This design was run with modified .lib files in place of the original ASAP7 PDK's. Gate delays, capacitances and power were changed (see the excerpt below), so these are not the results of the original ASAP7. The PDK's .lef, .gds and wire RC files are unchanged.

`config.mk`:
```
export PLATFORM = asap7
export DESIGN_NAME = field_renderer_flat
export DESIGN_NICKNAME = d
export VERILOG_FILES = /design/src/rtl/field_renderer_if.sv /design/src/rtl/field_renderer.sv /design/src/flat_wrapper.sv
export SDC_FILE = /design/constraint.sdc
export NUM_CORES = 2
export LEC_CHECK = 0
export ABC_AREA = 1
export BUFFER_PORTS_ARGS = -buffer_cell BUFx4_ASAP7_75t_R
export CORE_MARGIN = 1
export CORE_UTILIZATION = 62
export CORNER = TC
export CTS_BUF_LIST = BUFx16f_ASAP7_75t_R
export DETAILED_ROUTE_END_ITERATION = 8
export GPL_TIMING_DRIVEN = 0
export PLACE_DENSITY = 0.87
export SYNTH_ARGS = -nofsm -noshare
export SYNTH_HDL_FRONTEND = slang
export SYNTH_SLANG_ARGS = --single-unit
export TC_NLDM_LIB_FILES = /design/modified/asap7sc7p5t_AO_RVT_TT_nldm_211120.lib /design/modified/asap7sc7p5t_INVBUF_RVT_TT_nldm_220122.lib /design/modified/asap7sc7p5t_OA_RVT_TT_nldm_211120.lib /design/modified/asap7sc7p5t_SIMPLE_RVT_TT_nldm_211120.lib /design/modified/asap7sc7p5t_SEQ_RVT_TT_nldm_220123.lib
```
`constraint.sdc`:
```
# times in ps, capacitances in fF
create_clock -name clk -period 773 [get_ports clk]
set_clock_uncertainty 10 [all_clocks]
set_input_delay 193.25 -clock clk [delete_from_list [all_inputs] [get_ports clk]]
set_output_delay 193.25 -clock clk [all_outputs]
set_load 0.5 [all_outputs]
```
`src/rtl/field_renderer_if.sv`:
```
// Pixel-stream bundle between the raster source and field_renderer.
// The master drives pixel_valid, frame_start and field. The slave returns bgr_data and out_valid.
interface field_renderer_if #(
    parameter int FIELD_W = 20,
    parameter int FIELD_H = 20,
    parameter int CBITS   = 3
);
    logic                               pixel_valid;
    logic                               frame_start;
    logic [FIELD_W*FIELD_H*CBITS-1:0]   field;
    logic [23:0]                        bgr_data;
    logic                               out_valid;

    modport master (output pixel_valid, frame_start, field, input bgr_data, out_valid);
    modport slave  (input pixel_valid, frame_start, field, output bgr_data, out_valid);
endinterface

```
`src/rtl/field_renderer.sv`:
```
// Two-stage field renderer that turns a raster pixel stream into {B,G,R} colour through a per-frame field snapshot.
// Optional GRID_LINES_EN draws a 202020 grid on the first row and column of each cell.
module field_renderer #(
    parameter int H_ACTIVE = 640,
    parameter int V_ACTIVE = 480,
    parameter int CELL     = 24,
    parameter int FIELD_W  = 20,
    parameter int FIELD_H  = 20,
    parameter int CBITS    = 3
) (
    input  logic           clk,
    input  logic           reset,
    field_renderer_if.slave bus
);
    localparam int PXW   = $clog2(H_ACTIVE);
    localparam int PYW   = $clog2(V_ACTIVE);
    localparam int SW    = $clog2(CELL);
    localparam int CXW   = $clog2(H_ACTIVE/CELL + 1);
    localparam int CYW   = $clog2(V_ACTIVE/CELL + 1);
    localparam int NCELL = FIELD_W*FIELD_H;
    localparam int IDXW  = (NCELL > 1) ? $clog2(NCELL) : 1;
    localparam int FBITS = NCELL*CBITS;

    logic [PXW-1:0]   px, e_px, n_px;
    logic [PYW-1:0]   py, e_py, n_py;
    logic [SW-1:0]    sx, e_sx, n_sx, sy, e_sy, n_sy;
    logic [CXW-1:0]   cx, e_cx, n_cx;
    logic [CYW-1:0]   cy, e_cy, n_cy;
    logic [FBITS-1:0] snapshot;
    logic             eol, eof, x_end, y_end, in_field, in_panel;
    logic [IDXW-1:0]  cell_idx;

    logic             s1_valid, s1_in, s1_panel;
    logic [IDXW-1:0]  s1_idx;
`ifdef GRID_LINES_EN
    logic             s1_edge;
`endif
    logic [CBITS-1:0] cell_col;
    logic [23:0]      colour;

    function automatic logic [23:0] palette(input logic [2:0] c);
        case (c)
            3'd0:    palette = 24'h000000;
            3'd1:    palette = 24'h00aa00;
            3'd2:    palette = 24'haa0000;
            3'd3:    palette = 24'h0000aa;
            3'd4:    palette = 24'h00aaaa;
            3'd5:    palette = 24'haa00aa;
            3'd6:    palette = 24'haaaa00;
            default: palette = 24'haaaaaa;
        endcase
    endfunction

    // A qualified frame_start forces the current pixel to (0,0) regardless of counter state.
    always_comb begin
        e_px = bus.frame_start ? '0 : px;
        e_py = bus.frame_start ? '0 : py;
        e_sx = bus.frame_start ? '0 : sx;
        e_sy = bus.frame_start ? '0 : sy;
        e_cx = bus.frame_start ? '0 : cx;
        e_cy = bus.frame_start ? '0 : cy;

        eol   = (e_px == PXW'(H_ACTIVE-1));
        eof   = (e_py == PYW'(V_ACTIVE-1));
        x_end = (e_sx == SW'(CELL-1));
        y_end = (e_sy == SW'(CELL-1));

        n_px = eol ? '0 : e_px + PXW'(1);
        n_sx = (eol || x_end) ? '0 : e_sx + SW'(1);
        n_cx = eol ? '0 : (x_end ? e_cx + CXW'(1) : e_cx);
        n_py = e_py;
        n_sy = e_sy;
        n_cy = e_cy;
        if (eol) begin
            n_py = eof ? '0 : e_py + PYW'(1);
            n_sy = (eof || y_end) ? '0 : e_sy + SW'(1);
            n_cy = eof ? '0 : (y_end ? e_cy + CYW'(1) : e_cy);
        end

        in_field = (int'(e_px) < FIELD_W*CELL) && (int'(e_py) < FIELD_H*CELL);
        in_panel = (int'(e_px) >= FIELD_W*CELL);
        cell_idx = in_field ? IDXW'(int'(e_cy)*FIELD_W + int'(e_cx)) : '0;
    end

    // The snapshot loads on the frame_start edge, so stage 2 sees the live field for pixel (0,0).
    always_comb begin
        cell_col = snapshot[int'(s1_idx)*CBITS +: CBITS];
        if (s1_in)
            colour = palette(3'(cell_col));
        else if (s1_panel)
            colour = 24'h4f223b;
        else
            colour = 24'h000000;
`ifdef GRID_LINES_EN
        if (s1_in && s1_edge)
            colour = 24'h202020;
`endif
    end

    always_ff @(posedge clk) begin
        if (reset) begin
            px        <= '0;
            py        <= '0;
            sx        <= '0;
            sy        <= '0;
            cx        <= '0;
            cy        <= '0;
            snapshot  <= '0;
            s1_valid  <= 1'b0;
            s1_in     <= 1'b0;
            s1_panel  <= 1'b0;
            s1_idx    <= '0;
`ifdef GRID_LINES_EN
            s1_edge   <= 1'b0;
`endif
            bgr_reset();
        end else begin
            s1_valid      <= bus.pixel_valid;
            bus.out_valid <= s1_valid;
            if (bus.pixel_valid) begin
                px       <= n_px;
                py       <= n_py;
                sx       <= n_sx;
                sy       <= n_sy;
                cx       <= n_cx;
                cy       <= n_cy;
                s1_in    <= in_field;
                s1_panel <= in_panel;
                s1_idx   <= cell_idx;
`ifdef GRID_LINES_EN
                s1_edge  <= (e_sx == '0) || (e_sy == '0);
`endif
                if (bus.frame_start)
                    snapshot <= bus.field;
            end
            if (s1_valid)
                bus.bgr_data <= colour;
        end
    end

    task automatic bgr_reset();
        bus.bgr_data  <= 24'h000000;
        bus.out_valid <= 1'b0;
    endtask
endmodule
```
`src/flat_wrapper.sv`:
```
// flat-port wrapper written by rule: the top's interface ports become plain ports
module field_renderer_flat 
#(
    parameter int H_ACTIVE = 640,
    parameter int V_ACTIVE = 480,
    parameter int CELL     = 24,
    parameter int FIELD_W  = 20,
    parameter int FIELD_H  = 20,
    parameter int CBITS    = 3
)
  (clk, reset, bus_pixel_valid, bus_frame_start, bus_field, bus_bgr_data, bus_out_valid);
  field_renderer_if #(.FIELD_W(FIELD_W), .FIELD_H(FIELD_H), .CBITS(CBITS)) bus_i ();
  input  logic clk;
  input  logic reset;
  input wire logic [$bits(bus_i.pixel_valid)-1:0] bus_pixel_valid;
  input wire logic [$bits(bus_i.frame_start)-1:0] bus_frame_start;
  input wire logic [$bits(bus_i.field)-1:0] bus_field;
  output wire logic [$bits(bus_i.bgr_data)-1:0] bus_bgr_data;
  output wire logic [$bits(bus_i.out_valid)-1:0] bus_out_valid;
  assign bus_i.pixel_valid = bus_pixel_valid;
  assign bus_i.frame_start = bus_frame_start;
  assign bus_i.field = bus_field;
  assign bus_bgr_data = bus_i.bgr_data;
  assign bus_out_valid = bus_i.out_valid;
  field_renderer #(.H_ACTIVE(H_ACTIVE), .V_ACTIVE(V_ACTIVE), .CELL(CELL), .FIELD_W(FIELD_W), .FIELD_H(FIELD_H), .CBITS(CBITS)) u_core (.clk(clk), .reset(reset), .bus(bus_i));
endmodule
```
`asap7_excerpts/config.mk`:
```
# Excerpt of asap7/config.mk
# The design's config.mk overrides what is set with ?=.
export DONT_USE_CELLS          = *x1p*_ASAP7* *xp*_ASAP7*
export DONT_USE_CELLS          += SDF* ICG*
export IO_PLACER_H             ?= M4
export IO_PLACER_V             ?= M5
export PLACE_DENSITY ?= 0.60
export MIN_ROUTING_LAYER       ?= M2
export MIN_CLK_ROUTING_LAYER   ?= M4
export MAX_ROUTING_LAYER       ?= M7
```
`asap7_excerpts/tech.lef`:
```
# Excerpt of asap7/lef/asap7_tech_1x_201209.lef
LAYER M2
  TYPE ROUTING ;
  DIRECTION HORIZONTAL ;
  WIDTH 0.018 ;
  PITCH 0.045 0.036 ;
END M2
LAYER M3
  TYPE ROUTING ;
  DIRECTION VERTICAL ;
  PITCH 0.036 ;
  WIDTH 0.018 ;
END M3
LAYER M4
  TYPE ROUTING ;
  DIRECTION HORIZONTAL ;
  PITCH 0.048 ;
  WIDTH 0.024 ;
END M4
LAYER M5
  TYPE ROUTING ;
  DIRECTION VERTICAL ;
  PITCH 0.048 ;
  WIDTH 0.024 ;
END M5
LAYER M6
  TYPE ROUTING ;
  DIRECTION HORIZONTAL ;
  PITCH 0.064 ;
  WIDTH 0.032 ;
END M6
LAYER M7
  TYPE ROUTING ;
  DIRECTION VERTICAL ;
  PITCH 0.064 ;
  WIDTH 0.032 ;
  TYPE ROUTING ;
  DIRECTION VERTICAL ;
END M7
# Excerpt of asap7/lef/asap7sc7p5t_28_R_1x_220121a.lef
SITE asap7sc7p5t
  CLASS CORE ;
  SIZE 0.054 BY 0.270 ;
END asap7sc7p5t
```
`asap7_excerpts/setRC.tcl`:
```
# Excerpt of asap7/setRC.tcl
# Resistance in kohm and capacitance in fF, per um of wire. Final timing uses extracted values instead.
set_layer_rc -layer M2 -resistance 4.62311E-02 -capacitance 1.84542E-01
set_layer_rc -layer M3 -resistance 3.63251E-02 -capacitance 1.53955E-01
set_layer_rc -layer M4 -resistance 2.03083E-02 -capacitance 1.89434E-01
set_layer_rc -layer M5 -resistance 1.93005E-02 -capacitance 1.71593E-01
set_layer_rc -layer M6 -resistance 1.18619E-02 -capacitance 1.76146E-01
set_layer_rc -layer M7 -resistance 1.25311E-02 -capacitance 1.47030E-01
set_wire_rc -signal -resistance 3.23151E-02 -capacitance 1.73323E-01
set_wire_rc -clock -resistance 5.13971E-02 -capacitance 1.44549E-01
```
`asap7_excerpts/modified/cells.lib`:
```
/* Modified .lib (not the original ASAP7 values) */
/* An excerpt, not the whole library; the values are the modified ones that the flow read. Cells:
   for some kinds of gate, the type with the most instances after synthesis. Some cells of the worst
   setup path after synthesis are included. Some of that path's arcs have their delay table, with
   only the index points near the path's slews and loads. Where several tables fit an arc's edges,
   the slowest sets its delay; tables that set no delay on this path are left out. Further tables
   are examples, with their first few index points only. All files have the units and conditions of
   the first. Other cells, attributes and tables are omitted. */
/* /design/modified/asap7sc7p5t_AO_RVT_TT_nldm_211120.lib (modified) */
library (asap7sc7p5t_AO_RVT_TT_nldm_211120) {
  delay_model : table_lookup;
  capacitive_load_unit (1,ff);
  leakage_power_unit : "1pW";
  time_unit : "1ps";
  voltage_unit : "1V";
  input_threshold_pct_fall : 50;
  input_threshold_pct_rise : 50;
  nom_voltage : 0.7;
  output_threshold_pct_fall : 50;
  output_threshold_pct_rise : 50;
  slew_lower_threshold_pct_fall : 10;
  slew_lower_threshold_pct_rise : 10;
  slew_upper_threshold_pct_fall : 90;
  slew_upper_threshold_pct_rise : 90;
  lu_table_template (delay_template_7x7_x1) {
    variable_1 : input_net_transition;
    variable_2 : total_output_net_capacitance;
  }
  cell (AOI21x1_ASAP7_75t_R) {
    area : 0.11664;
    leakage_power () {
      value : 305.971;
    }
    pin (Y) {
      direction : output;
      function : "(!A1 * !B) + (!A2 * !B)";
      timing () {
        related_pin : "A1";
        timing_sense : negative_unate;
        timing_type : combinational;
        cell_rise (delay_template_7x7_x1) {
          index_1 ("5, 10, 20");
          index_2 ("0.36, 0.72, 1.44");
          values ( \
            "11.5958, 13.7644, 17.9313", \
            "13.3658, 15.5138, 19.7056", \
            "16.0067, 18.5925, 23.2508" \
          );
        }
      }
    }
    pin (A1) {
      direction : input;
      capacitance : 1.07914;
      rise_capacitance : 1.06587;
      fall_capacitance : 1.07914;
    }
    pin (A2) {
      direction : input;
      capacitance : 0.93439;
      rise_capacitance : 0.93439;
      fall_capacitance : 0.933591;
    }
    pin (B) {
      direction : input;
      capacitance : 1.10034;
      rise_capacitance : 1.10034;
      fall_capacitance : 1.09843;
    }
  }
}
/* /design/modified/asap7sc7p5t_INVBUF_RVT_TT_nldm_220122.lib (modified) */
library (asap7sc7p5t_INVBUF_RVT_TT_nldm_211120) {
  lu_table_template (delay_template_7x7_x1) {
    variable_1 : input_net_transition;
    variable_2 : total_output_net_capacitance;
  }
  cell (BUFx2_ASAP7_75t_R) {
    area : 0.0729;
    leakage_power () {
      value : 199.182;
    }
    pin (Y) {
      direction : output;
      function : "A";
      timing () {
        related_pin : "A";
        timing_sense : positive_unate;
        timing_type : combinational;
        cell_fall (delay_template_7x7_x1) {
          index_1 ("10, 20");
          index_2 ("5.76, 11.52, 23.04");
          values ( \
            "24.7846, 33.2051, 49.6216", \
            "27.8535, 36.3627, 52.7711" \
          );
        }
      }
    }
    pin (A) {
      direction : input;
      capacitance : 0.438109;
      rise_capacitance : 0.438109;
      fall_capacitance : 0.438069;
    }
  }
  cell (INVx1_ASAP7_75t_R) {
    area : 0.04374;
    leakage_power () {
      value : 110.503;
    }
    pin (Y) {
      direction : output;
      function : "!A";
      timing () {
        related_pin : "A";
        timing_sense : negative_unate;
        timing_type : combinational;
        cell_fall (delay_template_7x7_x1) {
          index_1 ("5, 10, 20, 40, 80");
          index_2 ("0.72, 1.44, 2.88, 5.76");
          values ( \
            "6.96601, 9.73962, 15.1706, 26.0115", \
            "8.9471, 11.7851, 17.2107, 28.0131", \
            "11.7231, 15.5142, 21.346, 32.1285", \
            "15.392, 20.6742, 28.5165, 40.6568", \
            "20.1347, 27.5128, 38.5081, 54.6853" \
          );
        }
      }
    }
    pin (A) {
      direction : input;
      capacitance : 0.570334;
      rise_capacitance : 0.570334;
      fall_capacitance : 0.570075;
    }
  }
}
/* /design/modified/asap7sc7p5t_OA_RVT_TT_nldm_211120.lib (modified) */
library (asap7sc7p5t_OA_RVT_TT_nldm_211120) {
  lu_table_template (delay_template_7x7_x1) {
    variable_1 : input_net_transition;
    variable_2 : total_output_net_capacitance;
  }
  power_lut_template (power_template_7x7_x1) {
    variable_1 : input_transition_time;
    variable_2 : total_output_net_capacitance;
  }
  cell (OA21x2_ASAP7_75t_R) {
    area : 0.10206;
    leakage_power () {
      value : 391.208;
    }
    pin (Y) {
      direction : output;
      function : "(A1 * B) + (A2 * B)";
      timing () {
        related_pin : "B";
        timing_sense : positive_unate;
        timing_type : combinational;
        when : "(A1 * !A2)";
        cell_fall (delay_template_7x7_x1) {
          index_1 ("10, 20");
          index_2 ("1.44, 2.88");
          values ( \
            "18.3359, 21.2611", \
            "21.8614, 24.7866" \
          );
        }
      }
      internal_power () {
        related_pin : "B";
        when : "(!A1 * A2)";
        rise_power (power_template_7x7_x1) {
          index_1 ("5, 10");
          index_2 ("1.44, 2.88");
          values ( \
            "0.166483, 0.174528", \
            "0.162934, 0.170736" \
          );
        }
      }
    }
    pin (A1) {
      direction : input;
      capacitance : 0.615699;
      rise_capacitance : 0.607331;
      fall_capacitance : 0.615699;
    }
    pin (A2) {
      direction : input;
      capacitance : 0.649229;
      rise_capacitance : 0.648156;
      fall_capacitance : 0.649229;
    }
    pin (B) {
      direction : input;
      capacitance : 0.635646;
      rise_capacitance : 0.635646;
      fall_capacitance : 0.627273;
    }
  }
}
/* /design/modified/asap7sc7p5t_SIMPLE_RVT_TT_nldm_211120.lib (modified) */
library (asap7sc7p5t_SIMPLE_RVT_TT_nldm_211120) {
  lu_table_template (delay_template_7x7_x1) {
    variable_1 : input_net_transition;
    variable_2 : total_output_net_capacitance;
  }
  power_lut_template (power_template_7x7_x1) {
    variable_1 : input_transition_time;
    variable_2 : total_output_net_capacitance;
  }
  cell (AND2x2_ASAP7_75t_R) {
    area : 0.08748;
    pin (Y) {
      direction : output;
      function : "(A * B)";
      timing () {
        related_pin : "A";
        timing_sense : positive_unate;
        timing_type : combinational;
        cell_rise (delay_template_7x7_x1) {
          index_1 ("10, 20");
          index_2 ("1.44, 2.88");
          values ( \
            "22.9292, 26.8972", \
            "25.4934, 29.4546" \
          );
        }
      }
    }
    pin (A) {
      direction : input;
      capacitance : 0.521992;
      rise_capacitance : 0.521992;
      fall_capacitance : 0.507711;
    }
    pin (B) {
      direction : input;
      capacitance : 0.568428;
      rise_capacitance : 0.568107;
      fall_capacitance : 0.568428;
    }
  }
  cell (AND3x1_ASAP7_75t_R) {
    area : 0.08748;
    leakage_power () {
      value : 116.882;
    }
    pin (Y) {
      direction : output;
      function : "(A * B * C)";
    }
    pin (A) {
      direction : input;
      capacitance : 0.636935;
      rise_capacitance : 0.63623;
      fall_capacitance : 0.636935;
    }
    pin (B) {
      direction : input;
      capacitance : 0.597256;
      rise_capacitance : 0.597256;
      fall_capacitance : 0.584389;
    }
    pin (C) {
      direction : input;
      capacitance : 0.596473;
      rise_capacitance : 0.596473;
      fall_capacitance : 0.582419;
    }
  }
  cell (FAx1_ASAP7_75t_R) {
    area : 0.20412;
    leakage_power () {
      value : 260.992;
    }
    pin (CON) {
      direction : output;
      function : "(!A * !B) + (!A * !CI) + (!B * !CI)";
      timing () {
        related_pin : "A";
        timing_sense : negative_unate;
        timing_type : combinational;
        when : "(B * !CI)";
        cell_rise (delay_template_7x7_x1) {
          index_1 ("10, 20");
          index_2 ("0.72, 1.44");
          values ( \
            "24.2049, 30.8218", \
            "27.5351, 34.1438" \
          );
        }
      }
    }
    pin (SN) {
      direction : output;
      function : "(A * B * !CI) + (A * !B * CI) + (!A * B * CI) + (!A * !B * !CI)";
    }
    pin (A) {
      direction : input;
      capacitance : 1.79042;
      rise_capacitance : 1.78682;
      fall_capacitance : 1.79042;
    }
    pin (B) {
      direction : input;
      capacitance : 1.95678;
      rise_capacitance : 1.95594;
      fall_capacitance : 1.95678;
    }
    pin (CI) {
      direction : input;
      capacitance : 1.46457;
      rise_capacitance : 1.46245;
      fall_capacitance : 1.46457;
    }
  }
  cell (NAND2x1_ASAP7_75t_R) {
    area : 0.08748;
    leakage_power () {
      value : 153.276;
    }
    pin (Y) {
      direction : output;
      function : "(!A) + (!B)";
      timing () {
        related_pin : "A";
        timing_sense : negative_unate;
        timing_type : combinational;
        cell_rise (delay_template_7x7_x1) {
          index_1 ("5, 10, 20");
          index_2 ("0.72, 1.44");
          values ( \
            "8.30168, 10.673", \
            "9.674, 12.1232", \
            "12.6006, 15.0036" \
          );
        }
      }
    }
    pin (A) {
      direction : input;
      capacitance : 0.950576;
      rise_capacitance : 0.950576;
      fall_capacitance : 0.915812;
    }
    pin (B) {
      direction : input;
      capacitance : 0.950718;
      rise_capacitance : 0.949289;
      fall_capacitance : 0.950718;
    }
  }
  cell (NOR2x1_ASAP7_75t_R) {
    area : 0.08748;
    leakage_power () {
      value : 150.175;
    }
    pin (Y) {
      direction : output;
      function : "(!A * !B)";
      timing () {
        related_pin : "A";
        timing_sense : negative_unate;
        timing_type : combinational;
        cell_rise (delay_template_7x7_x1) {
          index_1 ("10, 20, 40, 80");
          index_2 ("0.72, 1.44, 2.88");
          values ( \
            "8.49657, 10.7244, 15.1015", \
            "10.3774, 12.8564, 17.257", \
            "12.8853, 15.8715, 21.0602", \
            "16.0548, 20.0144, 26.5404" \
          );
        }
      }
      internal_power () {
        related_pin : "B";
        rise_power (power_template_7x7_x1) {
          index_1 ("5, 10");
          index_2 ("0.72, 1.44, 2.88");
          values ( \
            "0.303348, 0.309293, 0.313565", \
            "0.293731, 0.302878, 0.305416" \
          );
        }
      }
    }
    pin (A) {
      direction : input;
      capacitance : 0.801088;
      rise_capacitance : 0.770994;
      fall_capacitance : 0.801088;
    }
    pin (B) {
      direction : input;
      capacitance : 0.813744;
      rise_capacitance : 0.813744;
      fall_capacitance : 0.811768;
    }
  }
  cell (OR3x1_ASAP7_75t_R) {
    area : 0.08748;
    leakage_power () {
      value : 243.015;
    }
    pin (Y) {
      direction : output;
      function : "(A) + (B) + (C)";
      timing () {
        related_pin : "A";
        timing_sense : positive_unate;
        timing_type : combinational;
        cell_fall (delay_template_7x7_x1) {
          index_1 ("5, 10, 20, 40");
          index_2 ("0.72, 1.44, 2.88");
          values ( \
            "27.8055, 31.6876, 38.1027", \
            "28.9284, 32.8118, 39.2065", \
            "32.0284, 35.9023, 42.2892", \
            "37.9383, 41.8999, 48.3558" \
          );
        }
      }
    }
    pin (A) {
      direction : input;
      capacitance : 0.508698;
      rise_capacitance : 0.508698;
      fall_capacitance : 0.506894;
    }
    pin (B) {
      direction : input;
      capacitance : 0.475633;
      rise_capacitance : 0.465899;
      fall_capacitance : 0.475633;
    }
    pin (C) {
      direction : input;
      capacitance : 0.475879;
      rise_capacitance : 0.465237;
      fall_capacitance : 0.475879;
    }
  }
  cell (TIELOx1_ASAP7_75t_R) {
    area : 0.04374;
    leakage_power () {
      value : 2.48338;
    }
    pin (L) {
      direction : output;
      function : "0";
    }
  }
  cell (XNOR2x2_ASAP7_75t_R) {
    area : 0.16038;
    pin (Y) {
      direction : output;
      function : "(A * B) + (!A * !B)";
      timing () {
        related_pin : "B";
        timing_sense : negative_unate;
        timing_type : combinational;
        when : "!A";
        cell_fall (delay_template_7x7_x1) {
          index_1 ("5, 10, 20");
          index_2 ("1.44, 2.88");
          values ( \
            "33.7882, 37.406", \
            "35.257, 38.8413", \
            "37.8558, 41.4642" \
          );
        }
      }
    }
    pin (A) {
      direction : input;
      capacitance : 1.06992;
      rise_capacitance : 1.06523;
      fall_capacitance : 1.06992;
    }
    pin (B) {
      direction : input;
      capacitance : 1.03438;
      rise_capacitance : 1.03438;
      fall_capacitance : 0.919347;
    }
  }
  cell (XOR2x2_ASAP7_75t_R) {
    area : 0.16038;
    leakage_power () {
      value : 579.094;
    }
    pin (Y) {
      direction : output;
      function : "(A * !B) + (!A * B)";
    }
    pin (A) {
      direction : input;
      capacitance : 1.01292;
      rise_capacitance : 0.923062;
      fall_capacitance : 1.01292;
    }
    pin (B) {
      direction : input;
      capacitance : 1.06923;
      rise_capacitance : 1.06923;
      fall_capacitance : 1.06077;
    }
  }
}
/* /design/modified/asap7sc7p5t_SEQ_RVT_TT_nldm_220123.lib (modified) */
library (asap7sc7p5t_SEQ_RVT_TT_nldm_220123) {
  lu_table_template (delay_template_7x7) {
    variable_1 : input_net_transition;
    variable_2 : total_output_net_capacitance;
  }
  power_lut_template (passive_power_template_7x1) {
    variable_1 : input_transition_time;
  }
  cell (DFFHQNx1_ASAP7_75t_R) {
    area : 0.2916;
    leakage_power () {
      value : 514.611;
    }
    pin (QN) {
      direction : output;
      function : "IQN";
      timing () {
        related_pin : "CLK";
        timing_sense : non_unate;
        timing_type : rising_edge;
        cell_rise (delay_template_7x7) {
          index_1 ("5, 10, 20");
          index_2 ("0.72, 1.44, 2.88");
          values ( \
            "62.8267, 69.3564, 79.9912", \
            "65.1391, 71.6762, 82.3133", \
            "69.5053, 76.0442, 86.68" \
          );
        }
      }
    }
    pin (CLK) {
      direction : input;
      capacitance : 0.455747;
      rise_capacitance : 0.455488;
      fall_capacitance : 0.455747;
      internal_power () {
        when : "(!D * !QN)";
        fall_power (passive_power_template_7x1) {
          index_1 ("5, 10");
          values ( \
            "0.579575, 0.576109" \
          );
        }
      }
    }
    pin (D) {
      direction : input;
      capacitance : 0.536469;
      rise_capacitance : 0.536469;
      fall_capacitance : 0.533478;
    }
    ff (IQN,IQNN) {
      clocked_on : "CLK";
      next_state : "!D";
    }
  }
}
```
(results with the modified .lib)
---- Cells and area after synthesis, for the excerpt's cell types ----
instances and area
  cell                           count  total area (µm²)
  DFFHQNx1                       1259   367.124
  NOR2x1                         1079   94.391
  OA21x2                         1059   108.082
  NAND2x1                        990    86.605
  INVx1                          578    25.282
  BUFx2                          524    38.200
  AND3x1                         89     7.786
  AOI21x1                        43     5.016
  AND2x2                         15     1.312
  OR3x1                          12     1.050
  XOR2x2                         6      0.962
  XNOR2x2                        5      0.802
  FAx1                           1      0.204
  TIELOx1                        1      0.044
  types not in the excerpt (26)  1959   249.362
  all cells                      7620   986.220

---- Cell delays on the worst setup path before layout ----
No wires, ideal clock.
start of the path
  kind .................................... input port to flip-flop
  arrival at the input port ............... 193.2 ps
arc by arc
  cell     timing arc  transitions   input slew (ps)  fanout  load capacitance (fF)  cell delay (ps)  arrival at the output (ps)
  BUFx6f   A -> Y      fall -> fall  0.0              10      8.03                   15.4             208.7
  BUFx2    A -> Y      fall -> fall  12.0             10      7.41                   27.8             236.5
  NOR2x1   B -> Y      fall -> rise  25.2             1       1.03                   11.4             247.9
  XNOR2x2  B -> Y      rise -> fall  13.8             2       1.90                   37.4             285.3
  OR3x1    A -> Y      fall -> fall  13.5             2       1.26                   32.9             318.3
  OA21x2   B -> Y      fall -> fall  17.7             1       1.79                   21.8             340.0
  FAx1     A -> CON    fall -> rise  12.3             2       1.11                   28.5             368.6
  INVx1    A -> Y      rise -> fall  47.9             2       1.72                   23.6             392.2
  NOR2x1   A -> Y      fall -> rise  26.2             3       1.69                   14.6             406.8
  AND2x2   A -> Y      rise -> rise  16.3             1       0.57                   22.2             429.0
  INVx1    A -> Y      rise -> fall  9.0              2       1.11                   10.1             439.1
  OA21x2   B -> Y      fall -> fall  11.6             1       0.51                   17.0             456.1
  OR3x1    A -> Y      fall -> fall  8.1              1       1.39                   32.1             488.2
  OAI21x1  B -> Y      fall -> rise  17.9             1       0.54                   8.8              497.0
at the end point
  arrival time ............................ 497.0 ps
  data required time ...................... 734.6 ps
  setup slack ............................. 237.5 ps

(results with the modified .lib)
==> impl_metrics.toml <==
[run_status]
status = "finished clean"

[yosys]
synth_cell_type_count = 40
synthCells = 7620
synth_area_leader_cell = "DFFHQNx1"
ys_seq_elements = 1259
synth_flop_cell = "DFFHQNx1"
ys_seq_area_share_pct = 37.2
synth.most_common_cell = "DFFHQNx1"
synth_comb_area_leader = "simple AND/OR/NAND/NOR gates"
synth_fa_ha_area_share_pct = 0.0207
async_flop_share_pct = 0
synth_xor_xnor_area_share_pct = 0.197
yosysWarningCount = 1
synth_common_cells = "1259 x DFFHQNx1, 1079 x NOR2x1, 1059 x OA21x2"
syn_area_per_cell_um2 = 0.129
synthSimpleGateAreaFrac_pct = 27.5
yosys-top-cells-area = "DFFHQNx1 37%, OA21x2 11%, NOR2x1 9.6%"
synth_compound_area_share_pct = 26.4
synth_top_area_share_pct = 37.2
syn_area_um2 = 986

[sta]
setup_viol = 0
fmax_ghz = 1.79
slew_headroom_pct = 48.5
final.setup.tns_ps = 0
fin_crit_sh_pct = 72.4
hold_viol_final = 0
tightest_slew_ps = 165
period_minus_slack_ps = 560
rsz0062_at_grt = "false"
slew_violations = 0

[worst_setup_path]
reg2regPathDepth = 19
crit_required_ps = 822
r2r_setup_slack_ps = 256
start_kind = "input port"
r2r_start = "u_core.s1_idx[0]"
critical_path_peak_fanout = 10
crit_chain = "BUFx4, BUFx6f, INVx2, NOR2x1, INVx1, BUFx2, BUFx2, BUFx2, OA211x2"
r2r-end = "u_core.bus.bgr_data[19]"
cp.arrival_ps = 609
worst_setup_path_end_kind = "register"
slowest_delay_ps = 86
path_class = "input port to register"
cp_slowest_cell = "INVx1"
cp_common_cell = "BUFx2"

[detailed_routing]
m3_length_um = 18700
routedWlPerCell_um = 4.84
via_per_inst = 9.44
m2Wirelength_um = 10900
first_pass_iters = 5
drt_iter0_drc = 2383
vias = 88327
drc = 0
wl_m4_um = 10900
routed_wl_um = 45300
drtAntennaViolNets = 0

[run]
max_cap_violations = 0

[die]
start_util_pct = 62.4
core_area_mm2 = 0.00158
die_area_mm2 = 0.00175
fp.dieH_um = 41.9
rows = 147
die_w_um = 41.9
ios = 1229

[finish]
area_growth_pct = 17.1
fin_nets = 10132
fin_area_mm2 = 0.00115
diodes = 0
final_layout_size_suffix_gt1_share_pct = 43.7

[placement]
io_buffers = 1220
dp_hpwl_um = 34000
gp_congestion = 0.726
placed_cell_area_mm2 = 0.00112

[worst_hold_path]
whs_path_depth = 1
hp-class = "register to register"
hold_end = "u_core.cx[4]"
hp-start = "u_core.cx[4]"

[global_route]
grt_pass1_wl_um = 57800
grt_overflow_total = 0
grt_max_degree = 23
grtUsageTotal_pct = 29.7
grt_pass1_vias = 73116

[cts]
clock_path_buffers = 3
cts_made_buffers = 79
cts_sinks = 1259
clk_pin_slew_ps = 13
cts_tree = "done"
ctsHoldBuffers = 0
clk_latency_ps = 85
cts-root-buf = "BUFx16f"
h-tree-depth = 3
cts.repair.resized = 0
cts_setup_buffers = 0

[power_and_ir_drop]
power_frac_clock_pct = 40.7
leakage_nw = 2090
vdd_ir_drop_max_v = 0.00266
combPwrFrac_pct = 17.5
p_sw_mw = 1.17
power_frac_seq_pct = 41.8
p_sw_share_pct = 22.3
pwr_density_cell_mw_per_mm2 = 4540
p_int_mw = 4.07
## metal layers
layer | up-vias | GRT usage, % | share of wire, %
M1 | 28025 | - | -
M5 | 224 | 16.8 | 9.9
M3 | 11697 | 53.1 | 41
M7 | - | 0.0630 | 0.071
M4 | 2851 | 22.5 | 24
M2 | 45506 | 55.6 | 24
M6 | 24 | 0.342 | 0.49
## layout by cell type (no fill, tap or decap), types with 3 or more instances in the layout
cell type	count
DFFHQNx1	1259
BUFx4	1239
NOR2x1	1079
OA21x2	1059
NAND2x1	990
OA211x2	762
INVx1	586
BUFx2	524
NOR3x1	485
OAI21x1	435
BUFx16f	90
AND3x1	89
BUFx3	74
BUFx6f	44
AOI21x1	43
AO21x1	22
BUFx4f	21
INVx2	19
BUFx5	18
AO32x1	17
INVx3	16
AND2x2	15
INVx4	13
OR3x1	12
OAI22x1	11
AOI211x1	9
TIELOx1	7
NOR2x2	6
XOR2x2	6
XNOR2x2	5
AND4x1	5
BUFx12f	5
OR4x1	4
AND5x1	3
## worst max-delay path: cells and delay by family
family,cells,cell delay [ps]
AO/OA/AOI/OAI,1,33
buffers and inverters,7,310
AND/OR/NAND/NOR,1,54
## logic make-up after synthesis
group / after synthesis
compound gates: 2362
xor+xnor: 12
fa+ha+maj: 1
buf+inv: 1293
flops: 1259
other cells: 1
simple gates: 2692
## worst max-delay path by stage
stage                          from                     to  slack, ps
floorplan           bus_frame_start       u_core.s1_idx[7]        238
global placement    bus_frame_start  u_core.snapshot[1192]        166
detailed placement  bus_frame_start   u_core.snapshot[383]        169
CTS                 bus_frame_start   u_core.snapshot[890]        260
global route        bus_frame_start  u_core.snapshot[1192]        241
finish              bus_frame_start   u_core.snapshot[858]        213
## power groups by stage
stage	combinational, mW	sequential, mW	clock (mW)
after floorplan	0.535	2.23	0
after global placement	0.884	2.24	0
after detailed placement	0.891	2.24	0
after CTS	0.896	2.19	2.09
after global routing	0.929	2.19	2.14
final	0.916	2.19	2.13
## stage by stage
step	setup WS, ps	std cells	total power, mW	hold WS [ps]	util [%]
CTS	260	9356	5.18	60.5	73.0
global route	241	9356	5.27	62.5	73.0
detailed placement	169	9214	3.13	60.0	70.9
floorplan	238	7626	2.76	57.8	-
global placement	166	9214	3.12	59.0	70.9
finish	213	9356	5.24	61.6	73.0
## sequential cells by signal, indices dropped and copies added, names as in the netlist
signal,count
u_core.snapshot,1200
u_core.px,10
u_core.py,9
u_core.s1_idx,9
u_core.bus.bgr_data,7
u_core.cx,5
u_core.cy,5
u_core.sx,5
u_core.sy,5
u_core.bus.out_valid,1
u_core.s1_in,1
u_core.s1_panel,1
u_core.s1_valid,1
## cell type report
type                            count  area, um^2
Timing Repair Buffer             1220         125
Buffer                            705        58.9
Tie cell                            7       0.306
Clock buffer                       90        28.9
Clock inverter                     52        4.30
Inverter                          588        26.0
Tap cell                          368        10.7
Fill cell                        8005         427
Multi-Input combinational cell   5067         534
Sequential cell                  1259         367
(Power assumes the default switching activity.)
